==> config.mk <==
export PLATFORM = ihp-sg13g2
export DESIGN_NAME = dbg_trigger_unit
export DESIGN_NICKNAME = d
export VERILOG_FILES = /design/src/rtl/dbg_trigger_unit.sv
export SDC_FILE = /design/constraint.sdc
export NUM_CORES = 1
export LEC_CHECK = 0
export BUFFER_PORTS_ARGS = -buffer_cell sg13g2_buf_4
export CORE_MARGIN = 20
export CORE_UTILIZATION = 45
export DETAILED_ROUTE_END_ITERATION = 12
export GPL_TIMING_DRIVEN = 0
export HOLD_SLACK_MARGIN = 0.12
export PLACE_DENSITY = 0.69
export SYNTH_ARGS = -nofsm -noshare
export SYNTH_HDL_FRONTEND = slang
export SYNTH_SLANG_ARGS = --single-unit
==> constraint.sdc <==
create_clock -name cpu_clk -period 2.1 [get_ports cpu_clk]
set_clock_uncertainty 0.15 [all_clocks]
set_input_delay 0.105 -clock cpu_clk [delete_from_list [all_inputs] [get_ports cpu_clk]]
set_output_delay 0.105 -clock cpu_clk [all_outputs]
set_load 0.03 [all_outputs]
==> src/rtl/dbg_trigger_unit.sv <==
// Hardware breakpoint unit: matches execute PC / load-store address against mcontrol-style triggers and raises a debug-entry pulse.
// Latency: breakpoint is registered 1 cycle after the matching cycle; CSR reads are combinational, CSR writes take effect next edge.
// Backpressure: none; every cycle is evaluated, and a pulse in flight blocks new fires for that cycle (pulses at most every other cycle).
module dbg_trigger_unit #(
    parameter int TRIG_NUM = 2,   // 1..4 triggers
    parameter int ADDR_W   = 32   // 1..32 address bits
) (
    input  logic              cpu_clk,
    input  logic              cpu_rstn,
    input  logic              dbg_mode,
    input  logic [11:0]       csr_addr,
    input  logic              csr_wr,
    input  logic [31:0]       csr_wdata,
    output logic [31:0]       csr_rdata,
    input  logic              ex_valid,
    input  logic [ADDR_W-1:0] ex_pc,
    input  logic              mem_valid,
    input  logic              mem_we,
    input  logic [ADDR_W-1:0] mem_addr,
    output logic              breakpoint,
    output logic [1:0]        trig_hit_idx
);

    localparam logic [11:0] CSR_TSELECT = 12'h7A0;
    localparam logic [11:0] CSR_TDATA1  = 12'h7A1;
    localparam logic [11:0] CSR_TDATA2  = 12'h7A2;

    // ------------------------------------------------------------------
    // Architectural state
    // ------------------------------------------------------------------
    logic [1:0]          r_tselect;
    logic [TRIG_NUM-1:0] r_dmode;
    logic [TRIG_NUM-1:0] r_hit;
    logic [TRIG_NUM-1:0] r_action;   // 1 = enter debug mode, 0 = no action
    logic [TRIG_NUM-1:0] r_chain;
    logic [TRIG_NUM-1:0] r_m;
    logic [TRIG_NUM-1:0] r_exec;
    logic [TRIG_NUM-1:0] r_store;
    logic [TRIG_NUM-1:0] r_load;
    logic [ADDR_W-1:0]   r_tdata2 [TRIG_NUM];
    logic                r_breakpoint;
    logic [1:0]          r_hit_idx;

    // ------------------------------------------------------------------
    // Combinational decode / match
    // ------------------------------------------------------------------
    logic [TRIG_NUM-1:0] w_sel;          // trigger currently addressed by tselect
    logic [TRIG_NUM-1:0] w_wr_t1;        // accepted tdata1 write per trigger
    logic [TRIG_NUM-1:0] w_wr_t2;        // accepted tdata2 write per trigger
    logic [TRIG_NUM-1:0] w_raw;          // raw address/PC match
    logic [TRIG_NUM-1:0] w_chain_ok;     // chain partner satisfied (or not chained)
    logic [TRIG_NUM-1:0] w_chained_from; // this trigger only qualifies its predecessor
    logic [TRIG_NUM-1:0] w_qual;         // qualified match
    logic [TRIG_NUM-1:0] w_hit_set;      // qualified match while unit is armed
    logic [TRIG_NUM-1:0] w_fire;         // hit with action=1
    logic [31:0]         w_tdata1_rd [TRIG_NUM];
    logic [1:0]          w_fire_idx;
    logic                w_armed;
    logic                w_tsel_wr;

    // No new fire while in debug mode or while the previous pulse is still high
    assign w_armed   = !dbg_mode && !r_breakpoint;
    assign w_tsel_wr = csr_wr && (csr_addr == CSR_TSELECT) && (csr_wdata < 32'(TRIG_NUM));

    genvar g;
    generate
        for (g = 0; g < TRIG_NUM; g++) begin : g_trig
            // Equality match against tdata2; m must be set for any match type
            assign w_raw[g] = r_m[g] && (
                   (r_exec[g]  && ex_valid  &&  (ex_pc    == r_tdata2[g]))
                || (r_store[g] && mem_valid &&  mem_we && (mem_addr == r_tdata2[g]))
                || (r_load[g]  && mem_valid && !mem_we && (mem_addr == r_tdata2[g])));

            if (g < TRIG_NUM - 1) begin : g_chain_next
                assign w_chain_ok[g] = !r_chain[g] || w_raw[g+1];
            end else begin : g_chain_last
                assign w_chain_ok[g] = 1'b1;
            end

            if (g > 0) begin : g_chain_prev
                assign w_chained_from[g] = r_chain[g-1];
            end else begin : g_chain_first
                assign w_chained_from[g] = 1'b0;
            end

            assign w_qual[g]    = w_raw[g] && w_chain_ok[g] && !w_chained_from[g];
            assign w_hit_set[g] = w_qual[g] && w_armed;
            assign w_fire[g]    = w_hit_set[g] && r_action[g];

            // action is read back as the 4-bit encoding 1 when set
            assign w_tdata1_rd[g] = {4'h2, r_dmode[g], 6'b0, r_hit[g], 4'b0,
                                     3'b0, r_action[g], r_chain[g], 4'b0,
                                     r_m[g], 3'b0, r_exec[g], r_store[g], r_load[g]};
        end
    endgenerate

    // Per-trigger select and write qualification; dmode triggers are locked outside debug mode
    always_comb begin
        w_sel   = '0;
        w_wr_t1 = '0;
        w_wr_t2 = '0;
        for (int i = 0; i < TRIG_NUM; i++) begin
            w_sel[i]   = (r_tselect == 2'(i));
            w_wr_t1[i] = csr_wr && (csr_addr == CSR_TDATA1) && w_sel[i] && (!r_dmode[i] || dbg_mode);
            w_wr_t2[i] = csr_wr && (csr_addr == CSR_TDATA2) && w_sel[i] && (!r_dmode[i] || dbg_mode);
        end
    end

    // Lowest-index firing trigger wins
    always_comb begin
        w_fire_idx = 2'd0;
        for (int i = TRIG_NUM - 1; i >= 0; i--) begin
            if (w_fire[i]) begin
                w_fire_idx = 2'(i);
            end
        end
    end

    // CSR read mux; unmapped addresses read as zero
    always_comb begin
        csr_rdata = 32'd0;
        case (csr_addr)
            CSR_TSELECT: csr_rdata = {30'd0, r_tselect};
            CSR_TDATA1: begin
                for (int i = 0; i < TRIG_NUM; i++) begin
                    if (w_sel[i]) begin
                        csr_rdata = w_tdata1_rd[i];
                    end
                end
            end
            CSR_TDATA2: begin
                for (int i = 0; i < TRIG_NUM; i++) begin
                    if (w_sel[i]) begin
                        csr_rdata = 32'(r_tdata2[i]);
                    end
                end
            end
            default: csr_rdata = 32'd0;
        endcase
    end

    // ------------------------------------------------------------------
    // Sequential state
    // ------------------------------------------------------------------

    // tselect: out-of-range writes leave the current selection in place
    always_ff @(posedge cpu_clk or negedge cpu_rstn) begin
        if (!cpu_rstn) begin
            r_tselect <= 2'd0;
        end else if (w_tsel_wr) begin
            r_tselect <= csr_wdata[1:0];
        end
    end

    // Trigger registers: sticky hit from hardware, overridden by a same-cycle CSR write
    always_ff @(posedge cpu_clk or negedge cpu_rstn) begin
        if (!cpu_rstn) begin
            r_dmode  <= '0;
            r_hit    <= '0;
            r_action <= '0;
            r_chain  <= '0;
            r_m      <= '0;
            r_exec   <= '0;
            r_store  <= '0;
            r_load   <= '0;
            for (int i = 0; i < TRIG_NUM; i++) begin
                r_tdata2[i] <= '0;
            end
        end else begin
            for (int i = 0; i < TRIG_NUM; i++) begin
                if (w_hit_set[i]) begin
                    r_hit[i] <= 1'b1;
                end
                if (w_wr_t1[i]) begin
                    if (dbg_mode) begin
                        r_dmode[i] <= csr_wdata[27];
                    end
                    r_hit[i]    <= csr_wdata[20];
                    r_action[i] <= (csr_wdata[15:12] == 4'd1);
                    // The last trigger has no partner, so its chain bit stays clear
                    r_chain[i]  <= (i < TRIG_NUM - 1) ? csr_wdata[11] : 1'b0;
                    r_m[i]      <= csr_wdata[6];
                    r_exec[i]   <= csr_wdata[2];
                    r_store[i]  <= csr_wdata[1];
                    r_load[i]   <= csr_wdata[0];
                end
                if (w_wr_t2[i]) begin
                    r_tdata2[i] <= csr_wdata[ADDR_W-1:0];
                end
            end
        end
    end

    // Breakpoint pulse and hit index; the pulse self-clears because fires are blocked while it is high
    always_ff @(posedge cpu_clk or negedge cpu_rstn) begin
        if (!cpu_rstn) begin
            r_breakpoint <= 1'b0;
            r_hit_idx    <= 2'd0;
        end else begin
            r_breakpoint <= |w_fire;
            if (|w_fire) begin
                r_hit_idx <= w_fire_idx;
            end
        end
    end

    assign breakpoint   = r_breakpoint;
    assign trig_hit_idx = r_hit_idx;

endmodule

* Word level (Yosys, flattened, before mapping)
Index checks and enable logic that the tools add are counted.
** Operators by class
- Equality and inequality tests :: 9
- Reduce and logical (&&, ||, !) cells :: 56
- Order comparisons :: 1
- Muxes and demuxes :: 11
** Operators with widths (number)
- 32-bit == test :: 4
- 32-bit 2-to-1 mux :: 3
- 32-bit case mux with 3 select lines :: 1
- 1-bit logical AND :: 37
- 12-bit by 11-bit == test with 1-bit output (second input constant) :: 3
- 32-bit by 2-bit < comparator with 1-bit output (second input constant) :: 1
- 30-bit 2-to-1 mux :: 1
- 1-bit logical OR :: 7
- 1-bit zero test :: 6
- 1-bit 2-to-1 mux :: 6
- 4-bit by 1-bit == test with 1-bit output (second input constant) :: 1
- 2-bit AND reduction :: 2
- 2-bit nonzero test :: 2
- 2-bit by 1-bit == test with 1-bit output (second input constant) :: 1
- 2-bit zero test :: 1
- 2-bit OR reduction :: 1
** Storage, ports and cells
- Input bits :: 115
- Output and inout port bits :: 35
- Register bits after elaboration :: 84
- Logic and storage cells :: 97

* Longest topological paths before layout
Gate-level depths: netlist of the first run.
- Depth in word-level cells :: 11
- Gate-level depth with buffers :: 10
- Gate-level depth less buffers :: 7

* Least setup slack after synthesis of the first run
OpenSTA, ideal clock, no wires.
- Path type :: register to register
- Start :: register r_breakpoint, in the netlist breakpoint
- End :: register r_breakpoint, in the netlist breakpoint
- Clock period less this slack :: 1358 ps
- Data required time :: 1823 ps
- Path slack :: 742 ps
- Buffers on the path :: 0
- Library setup time :: 127 ps
- Arrival :: 1082 ps
- Cell stages (with the launch flop) :: 8
- Path through :: dfrbpq_1 > nor2_1 > nand4_1 > nor3_1 > nand4_1 > or4_1 > a21o_1 > o21ai_1
** On the way
- Cells in the longest elaborated chain, start to end :: 5
- Elaborated cells on any way between the ends :: 7
- Classes of those cells :: 7 x reduce/logical
** RTL lines
- start, declared :: RTL line 41 : logic r_breakpoint;
- start signal, assigned :: RTL line 200 : r_breakpoint <= |w_fire;
- 1-bit zero test * :: RTL line 62 : assign w_armed = !dbg_mode && !r_breakpoint;
- 1-bit logical AND * :: RTL line 62
- 1-bit logical AND :: RTL line 87 : assign w_hit_set[g] = w_qual[g] && w_armed;
- 1-bit logical AND :: RTL line 88 : assign w_fire[g] = w_hit_set[g] && r_action[g];
- 2-bit OR reduction * :: RTL line 200
Mark *: on every way between the ends. The rest lies on a longest branch, timed or not.
A chain may end at the register's enable or synchronous reset.

* Worst setup path after layout of the first run
- Start :: register r_load[0]
- End :: register r_hit[0]
** On the way
- Cells in the longest elaborated chain, start to end :: 8
** RTL lines
- start, declared :: RTL line 39 : logic [TRIG_NUM-1:0] r_load;
- start signal, assigned by index :: RTL line 185 : r_load[i] <= csr_wdata[0];
- 1-bit logical AND (3 in series) :: RTL line 72 : || (r_load[g] && mem_valid && !mem_we && (mem_addr == r_tdata2[g])));
- 1-bit logical OR :: RTL line 72
- 1-bit logical AND :: RTL line 69 : assign w_raw[g] = r_m[g] && (
- 1-bit logical AND :: RTL line 86 : assign w_qual[g] = w_raw[g] && w_chain_ok[g] && !w_chained_from[g];
- 1-bit logical AND :: RTL line 87
- 2-bit nonzero test (no source line)
- end signal, assigned by index :: RTL line 178 : r_hit[i] <= csr_wdata[20];
- end, declared :: RTL line 33 : logic [TRIG_NUM-1:0] r_hit;
No other way between the ends.

==> run metrics, run 1 <==
RSZ-0062 raised after global routing false; number of global-route vias before repair 5675; Gate Count Post-Synth 577; Via density 6.59; CTS H-tree depth 4; GRT Metal3 Usage 19.0%; crit-path max FO 3; Routed WL 31600 um; Remaining DRCs 0; Root Buffer buf_8; Starting Density 47.0%; simple logic cell fraction of the synthesized area 18.4%; worst hold path type flip-flop to flip-flop; YS warnings 1; Leakage 0.586 uW; first-pass GRT wire length 45600 um; Most used DFF post-synth dfrbpq_1; XOR/XNOR share of the synthesized area 15.8%; Longest Clk Path Bufs 2; mux cell area share after synthesis 13.1%; Netlist cell types 34; Syn Nets 692; #FFs+latches synth 83; TNS Setup 0 ns; Reg clk slew, reported paths 0.03 ns; power density over cell area 300 nW/um2; reg2reg end r_hit[0]; dpl hpwl 26500 um; largest net degree at the start of global routing 17; max-fanout violation count 1; layer with the highest usage Metal2; flop2flop setup slack 0.08 ns; worst path required time 2.13 ns; DR pass1 iterations 6; Post-CTS Setup Bufs 0; Boundary Pins 150; crit share post-route 96.1%; ratio of cells with drive above 1 in the final layout 24.2%; status finished, violations left; fin. max-slew vios 0; compound-gate portion of the synthesized area 5.80%; cell count of the worst reg-to-reg path 8; Core Region 21400 um2; CTS tree built; Tapcell Cnt 0; CP arrival 2.05 ns; post-route ant nets 0; top post-synthesis cells by count xnor2_1 (95), dfrbpq_1 (83), mux2_1 (73), nand4_1 (49), inv_1 (41); mapped cell area 10100 um2; most frequent cell after synthesis xnor2_1; Final nets 932; RePlAce Congestion 0.597; Largest register FFs 64; grt ovf 0; largest area contributor in the netlist dfrbpq_1; Worst Tran Pin Value 0.438 ns; register area share after synthesis 40.3%; CTS Buf Count 17; ant diodes 0; top-area cell type share of the netlist area 40.3%; initial antenna violation count 0; reg2reg start r_load[0]; largest family of logic cells by synthesized area simple AND/OR/NAND/NOR gates; maximum clock rate 0.495 GHz; Peak VDD IR 5.75 mV; Fin. Hold Viols 0; Fin Hold WS 0.142 ns; GRT Metal2 Usage 28.3%; Via Count 5453; clk sink count 83; Period minus WS final 2.02 ns; Critical Path End Type flip-flop; top post-synthesis cells by area dfrbpq_1 (40%), xnor2_1 (14%), mux2_1 (13%); die area 36000 um2; DIE WIDTH 190 um; Hold Path End trig_hit_idx[0]; Worst slew margin 82.5%; IO buf count 148; Metal4 GRT Util 0.940%; GRT Total Usage 11.8%; Die Y 190 um; Largest Register r_tdata2; initial drt markers 413; synthesized area per cell 17.5 um2; Final Setup Violations 0; hold wc startpoint trig_hit_idx[0]; failing checks fanout limit; Skew-Pair Late Insertion Delay 0.30 ns; maxcap violations 0; num rows 38; Startpoint Class flip-flop; WS Path Type flip-flop to flip-flop; DR WL/cell 38.1 um; Worst Hold Depth 2; Layout area overhead 38.9%
## power by group
part / total, uW / internal, uW / switching, uW
clock: 1720 / 1160 / 560
combinational: 354 / 194 / 159
sequential: 2120 / 2120 / 3.22
total: 4200 / 3470 / 722
## metrics by stage
step	std cells	area (um2)	power, uW	setup slack [ns]	util [%]
after CTS	828	14000	4200	0.00852	65.3
after detailed placement	753	12400	2450	0.0561	58.0
after floorplan	577	10100	2230	0.742	-
after global placement	725	12200	2430	0.466	57.0
final	828	14000	4200	0.0818	65.3
after global routing	828	14000	4300	0.0194	65.3
## cells by family after synthesis
logic type,count (synthesis)
and+or+nand+nor,189
buffers and inverters,65
other,1
muxes,73
xor gates and xnor gates,110
AOI/OAI and AO/OA,56
DFF,83
## what timing repair did
action,CTS,global route
hold buffers,45,0
resized for setup,1,4
hold endpoints to repair,85,0
endpoints found under the setup margin,8,10
## area by class of cell
cell class | instances | area (um2)
Sequential cell | 83 | 4070
Timing Repair Buffer | 221 | 3090
Clock inverter | 13 | 70.8
Buffer | 23 | 417
Inverter | 42 | 230
Clock buffer | 17 | 749
Tie cell | 1 | 7.26
Multi-Input combinational cell | 428 | 5370
Fill cell | 1046 | 7440
## worst max path at each step
stage | start | end | slack (ns) | depth (start not counted)
after floorplan | breakpoint | breakpoint | 0.74 | 7
after global placement | r_tdata2[18] | trig_hit_idx[0] | 0.47 | 7
after detailed placement | csr_addr[8] | csr_rdata[23] | 0.06 | 14
after CTS | r_tselect[0] | csr_rdata[23] | 0.009 | 11
after global routing | r_tdata2[41] | r_hit[0] | 0.02 | 8
final | r_load[0] | r_hit[0] | 0.08 | 8
## worst max-delay path, stage by stage (launching register included)
cell	delay (ns)
dfrbpq_1	0.19
nor2b_1	0.12
a21oi_1	0.08
nor4_1	0.26
nand4_1	0.21
or4_1	0.26
a21o_1	0.16
a22oi_1	0.08
dlygate4sd3_1	0.38
## layout by cell type (no fill, tap or decap), types with 2 or more instances in the layout
cell type / instances
dlygate4sd3_1: 45
buf_16: 16
buf_8: 15
nor2b_1: 8
nor2_1: 10
nand2_1: 28
nand3b_1: 2
nand3_1: 11
xnor2_1: 95
nand4_1: 49
a22oi_1: 38
buf_1: 28
buf_4: 150
or3_1: 3
or4_1: 5
inv_1: 54
dfrbpq_1: 83
nor4_1: 18
a21oi_1: 6
and2_1: 4
nor2_2: 7
buf_2: 7
xor2_1: 15
mux2_1: 73
o21ai_1: 10
and4_1: 2
nor3_1: 10
nand2b_1: 27
## metal layers
metal,part of all wire (%),wire length [um]
Metal5,0.029,9
Metal4,6.4,2010
Metal3,46,14400
Metal2,48,15100
No activity file was read; power rests on OpenSTA's default activity.
==> run 2, diff against run 1 <==
--- a/config.mk
+++ b/config.mk
@@ -6,11 +6,13 @@
 export NUM_CORES = 1
 export LEC_CHECK = 0
 export BUFFER_PORTS_ARGS = -buffer_cell sg13g2_buf_4
+export CORE_ASPECT_RATIO = 1.75
 export CORE_MARGIN = 20
 export CORE_UTILIZATION = 45
 export DETAILED_ROUTE_END_ITERATION = 12
 export GPL_TIMING_DRIVEN = 0
 export HOLD_SLACK_MARGIN = 0.12
+export MAX_ROUTING_LAYER = Metal4
 export PLACE_DENSITY = 0.69
 export SYNTH_ARGS = -nofsm -noshare
 export SYNTH_HDL_FRONTEND = slang
==> run 2 against run 1 <==
The run still ends with fanout limit unresolved. Global-route usage grew 5.3 points. Wire length grew 5.4%. Maximum frequency grew 0.18%. Worst setup slack gained 0.0036 ns. Register-to-register slack gained 0.098 ns. Critical endpoint is now csr_rdata[26]. Combinational power grew 1%.
==> run metrics, run 2 (synthesis gave the netlist of run 1 again) <==
Hold Path End r_hit[0]; clk sink count 83; Via density 6.91; placed cells 753; GRT Total Usage 17.0%; maximum clock rate 0.496 GHz; Tapcell Cnt 0; flop2flop setup slack 0.18 ns; Leakage 0.613 uW; Worst Tran Pin Value 0.383 ns; Final Setup Violations 0; status finished, violations left; post-route ant nets 0; hold wc startpoint ex_pc[2]; Root Buffer buf_8; CTS Buf Count 17; IO buf count 148; largest net degree at the start of global routing 17; worst path required time 1.85 ns; Post-Layout Cell Count 823; Worst slew margin 84.7%; Critical Path End Type output port; Largest Register r_tdata2; initial drt markers 451; DIE WIDTH 153 um; dpl hpwl 27700 um; Startpoint Class primary input; Routed WL 33300 um; Die Y 238 um; DR pass1 iterations 5; Period minus WS final 2.01 ns; ant diodes 0; Remaining DRCs 0; Layout area overhead 38.1%; Largest register FFs 64; CP arrival 1.76 ns; Starting Density 46.4%; Via Count 5685; Reg clk slew, reported paths 0.03 ns; Worst Hold Depth 7; Final nets 927; fillcell total 1057; initial antenna violation count 0; max-fanout violation count 1; number of global-route vias before repair 5677; maxcap violations 0; first-pass GRT wire length 47200 um; crit-path max FO 8; grt ovf 0; worst hold path type primary input to flip-flop; failing checks fanout limit; Longest Clk Path Bufs 2; CTS tree built; crit share post-route 95.9%; RePlAce Congestion 0.714; num rows 51; Peak VDD IR 8.26 mV; CTS H-tree depth 4; most common cell after layout, fill and taps aside buf_4; ratio of cells with drive above 1 in the final layout 24.4%; fin. max-slew vios 0; Core Region 21700 um2; cell count of the worst reg-to-reg path 10; reg2reg start r_tselect[0]; power density over cell area 301 nW/um2; Fin. Hold Viols 0; reg2reg end r_tdata2[7]; origin of the worst setup path csr_addr[10]; die area 36500 um2; Boundary Pins 150; most frequent cells in the layout buf_4 (152), xnor2_1 (95), dfrbpq_1 (83); WS Path Type primary input to output port; DR WL/cell 40.4 um; Skew-Pair Late Insertion Delay 0.30 ns; utilization after layout 64.0%
[run 2: cell types whose count changed in the layout (fill, tap and decap cells not counted), sizes merged]
cell         before  now
dlygate4sd3      45   39
buf             216  217
[run 2: cell type report]
class,instances,area [um2],area share [%]
timing repair buffer,216,3020,21.7
tie,1,7.26,0.0521
multi-input combinational,428,5360,38.5
clock buffer,17,749,5.38
buffer,23,417,3.00
inverter,42,230,1.66
clock inverter,13,70.8,0.508
sequential,83,4070,29.2
[run 2: critical path, stage by stage]
cell	delay, ns
dlygate4sd3_1	0.35
buf_4	0.09
nand4_1	0.14
nand3b_1	0.15
buf_4	0.12
nor2_2	0.09
buf_8	0.11
buf_4	0.13
buf_8	0.09
buf_4	0.12
a22oi_1	0.09
inv_1	0.06
buf_4	0.12
[run 2: worst max-delay path by stage]
| stage | endpoint | slack [ns] | cells after the start |
|---|---|---|---|
| 2_1_floorplan | breakpoint | 0.74 | 7 |
| 3_3_place_gp | trig_hit_idx[0] | 0.34 | 6 |
| 6_report | csr_rdata[26] | 0.09 | 13 |
| 5_1_grt | csr_rdata[26] | -0.02 | 13 |
| 3_5_place_dp | csr_rdata[18] | -0.03 | 14 |
| 4_1_cts | csr_rdata[18] | 0.001 | 11 |
[run 2: through the flow]
stage	power [uW]	TNS, ns	instance area (um2)	setup slack [ns]	hold slack [ns]
floorplan	2230	0	10100	0.742	0.0506
global placement	2440	0	12200	0.345	0.126
detailed placement	2450	-0.0784	12400	-0.0319	0.131
CTS	4190	0	13900	0.00101	0.154
global route	4280	-0.0480	13900	-0.0154	0.186
finish	4200	0	13900	0.0854	0.164
[run 2: per-layer routing]
| metal | GRT usage (%) | wire (um) |
|---|---|---|
| Metal3 | 17.1 | 13500 |
| Metal5 | - | 0 |
| Metal4 | 2.56 | 3330 |
| Metal2 | 31.5 | 16400 |
[run 2: repair_timing]
| item | in CTS | in global routing |
|---|---|---|
| hold buffers | 39 | 0 |
| gates resized for setup | 2 | 6 |
| hold endpoints to repair | 89 | 0 |
| setup buffers | 0 | 1 |
| pin swaps | 0 | 1 |
| endpoints found under the setup margin | 8 | 18 |
[run 2: power by group]
group	total, uW	internal, uW	switching, uW
clock	1710	1160	554
combinational	358	195	163
sequential	2120	2120	3.10
==> run 3, diff against run 2 <==
==> constraint.sdc (replaced) <==
create_clock -name cpu_clk -period 2.6 [get_ports cpu_clk]
set_clock_uncertainty 0.15 [all_clocks]
set_input_delay 0.13 -clock cpu_clk [delete_from_list [all_inputs] [get_ports cpu_clk]]
set_output_delay 0.13 -clock cpu_clk [all_outputs]
set_load 0.03 [all_outputs]
==> run 3 against run 2 <==
The run still ends with fanout limit unresolved. Hold slack worse by 0.00054 ns. Clock power fell by 19%. Core utilization down 0.13 points. Flip-flop and latch count unchanged. Design area is 0.21% lower. Sequential power down 19%. Wire length down 0.11%. Register-to-register slack improved by 0.49 ns. Via count decreased by 1.3%. Critical path depth is the same. Largest cell class unchanged. Highest routed layer unchanged.
==> run metrics, run 3 (synthesis gave the netlist of run 1 again) <==
status finished, violations left; failing checks fanout limit; die area 36500 um2; first-pass GRT wire length 47200 um; fin worst setup slack 0.204 ns; CP top delay family buffers and inverters; Largest Register r_tdata2; DR WL/cell 40.4 um; Boundary Pins 150; RSZ-0062 raised after global routing false; layer with the highest usage Metal2; GRT Metal3 Usage 17.1%; Sequential Area 4070 um2; Fin. Hold Viols 0; power density over cell area 244 nW/um2; DR pass1 iterations 5; number of global-route vias before repair 5679; Post-CTS Setup Bufs 0; utilization after layout 63.9%; IO buf count 148; RePlAce Congestion 0.714; num rows 51; dpl hpwl 27700 um; worst path required time 2.32 ns; max-fanout violation count 1; Final Setup Violations 0; Reg clk slew, reported paths 0.03 ns; Final nets 926; Tot Pwr 3390 uW; CTS H-tree depth 4; most frequent cells in the layout buf_4 (150), xnor2_1 (95), dfrbpq_1 (83); CTS Buf Count 17; GRT Metal2 Usage 31.5%; CP bufs+invs 9; Longest Clk Path Bufs 2; ratio of cells with drive above 1 in the final layout 23.7%; Die Y 238 um; crit-path cells dlygate4sd3_1 > buf_4 > nand4_1 > nand3b_1 > buf_4 > nor2_2 > buf_8 > buf_1 > buf_8 > buf_1 > a22oi_1 > inv_1 > buf_4; crit share post-route 92.2%; Via Count 5611; CTS tree built; maxcap violations 0; Critical Path End Type output port; Via density 6.83; Core Region 21700 um2; Multi-input gate area 5360 um2; initial antenna violation count 0; clk sink count 83; grt ovf 0; largest net degree at the start of global routing 17; Skew-Pair Late Insertion Delay 0.30 ns; worst hold path type flip-flop to flip-flop; maximum clock rate 0.417 GHz; Layout area overhead 37.8%; TNS Setup 0 ns; Worst Tran Pin Value 0.393 ns; crit-path max FO 8; fin. max-slew vios 0; Period minus WS final 2.40 ns; most common cell after layout, fill and taps aside buf_4; critical path's slowest cell dlygate4sd3_1; fillcell total 1057; CP arrival 2.12 ns; CP peak stage delay 0.35 ns; Remaining DRCs 0; pre-CTS setup slack 0.418 ns; Starting Density 46.4%; DIE WIDTH 153 um; initial drt markers 424; cell mode on critical path buf_4; Leakage 0.615 uW; Metal4 GRT Util 2.56%; Startpoint Class primary input; Root Buffer buf_8; Peak VDD IR 7.85 mV; WS Path Type primary input to output port; GRT Total Usage 17.0%; Worst slew margin 84.3%; Largest register FFs 64; post-route ant nets 0; Routed WL 33200 um; ant diodes 0; Tapcell Cnt 0
run 3: changes by cell type in the layout (fill, tap and decap cells not counted):
cell	before	now
buf_1	26	31
buf_4	152	150
buf_2	8	4
run 3: worst min-delay path, stage by stage (launching register included):
cell and delay, ns:
dfrbpq_1 0.18, inv_1 0.04, a22oi_1 0.05
run 3: worst paths after layout:
| check | cells after the start | end | from | slack, ns |
|---|---|---|---|---|
| worst max register to register | 10 | r_tdata2[7] | r_tselect[0] | 0.67 |
| worst min-delay path | 2 | trig_hit_idx[0] | trig_hit_idx[0] | 0.16 |
| worst min register to register | 2 | trig_hit_idx[0] | trig_hit_idx[0] | 0.16 |
| min in group asynchronous | 3 | r_tdata2[59] | cpu_rstn | 0.42 |
| max in group asynchronous | 5 | r_tdata2[56] | cpu_rstn | 1.24 |
| worst max-delay path | 13 | csr_rdata[26] | csr_addr[10] | 0.20 |
run 3: stage by stage:
step | cell area [um2] | instances | hold slack (ns)
global placement | 12200 | 725 | 0.134
floorplan | 10100 | 577 | 0.0756
detailed placement | 12400 | 753 | 0.143
finish | 13900 | 822 | 0.164
CTS | 13900 | 822 | 0.163
global route | 13900 | 822 | 0.186
run 3: power breakdown:
group          internal (uW)  switching, uW
sequential              1710           2.50
clock                    936            448
combinational            158            131
total                   2810            581
run 3: metal layers:
layer / part of all wire (%) / vias to the layer above / wire [um]
Metal4: 11 / 0 / 3720
Metal1: - / 2598 / -
Metal2: 48 / 2655 / 16100
Metal5: 0 / - / 0
Metal3: 40 / 358 / 13500
run 3: layout make-up:
type                       instances  area share (%)
timing repair buffer             215            21.5
inverter                          42            1.66
clock inverter                    13           0.509
clock buffer                      17            5.39
multi-input combinational        428            38.6
tie                                1          0.0522
sequential                        83            29.3
buffer                            23            3.00
run 3: what timing repair did:
item                                   in CTS  in global routing
endpoints found under the hold margin      89                  0
gates resized for setup                     0                  0
hold buffers                               39                  0
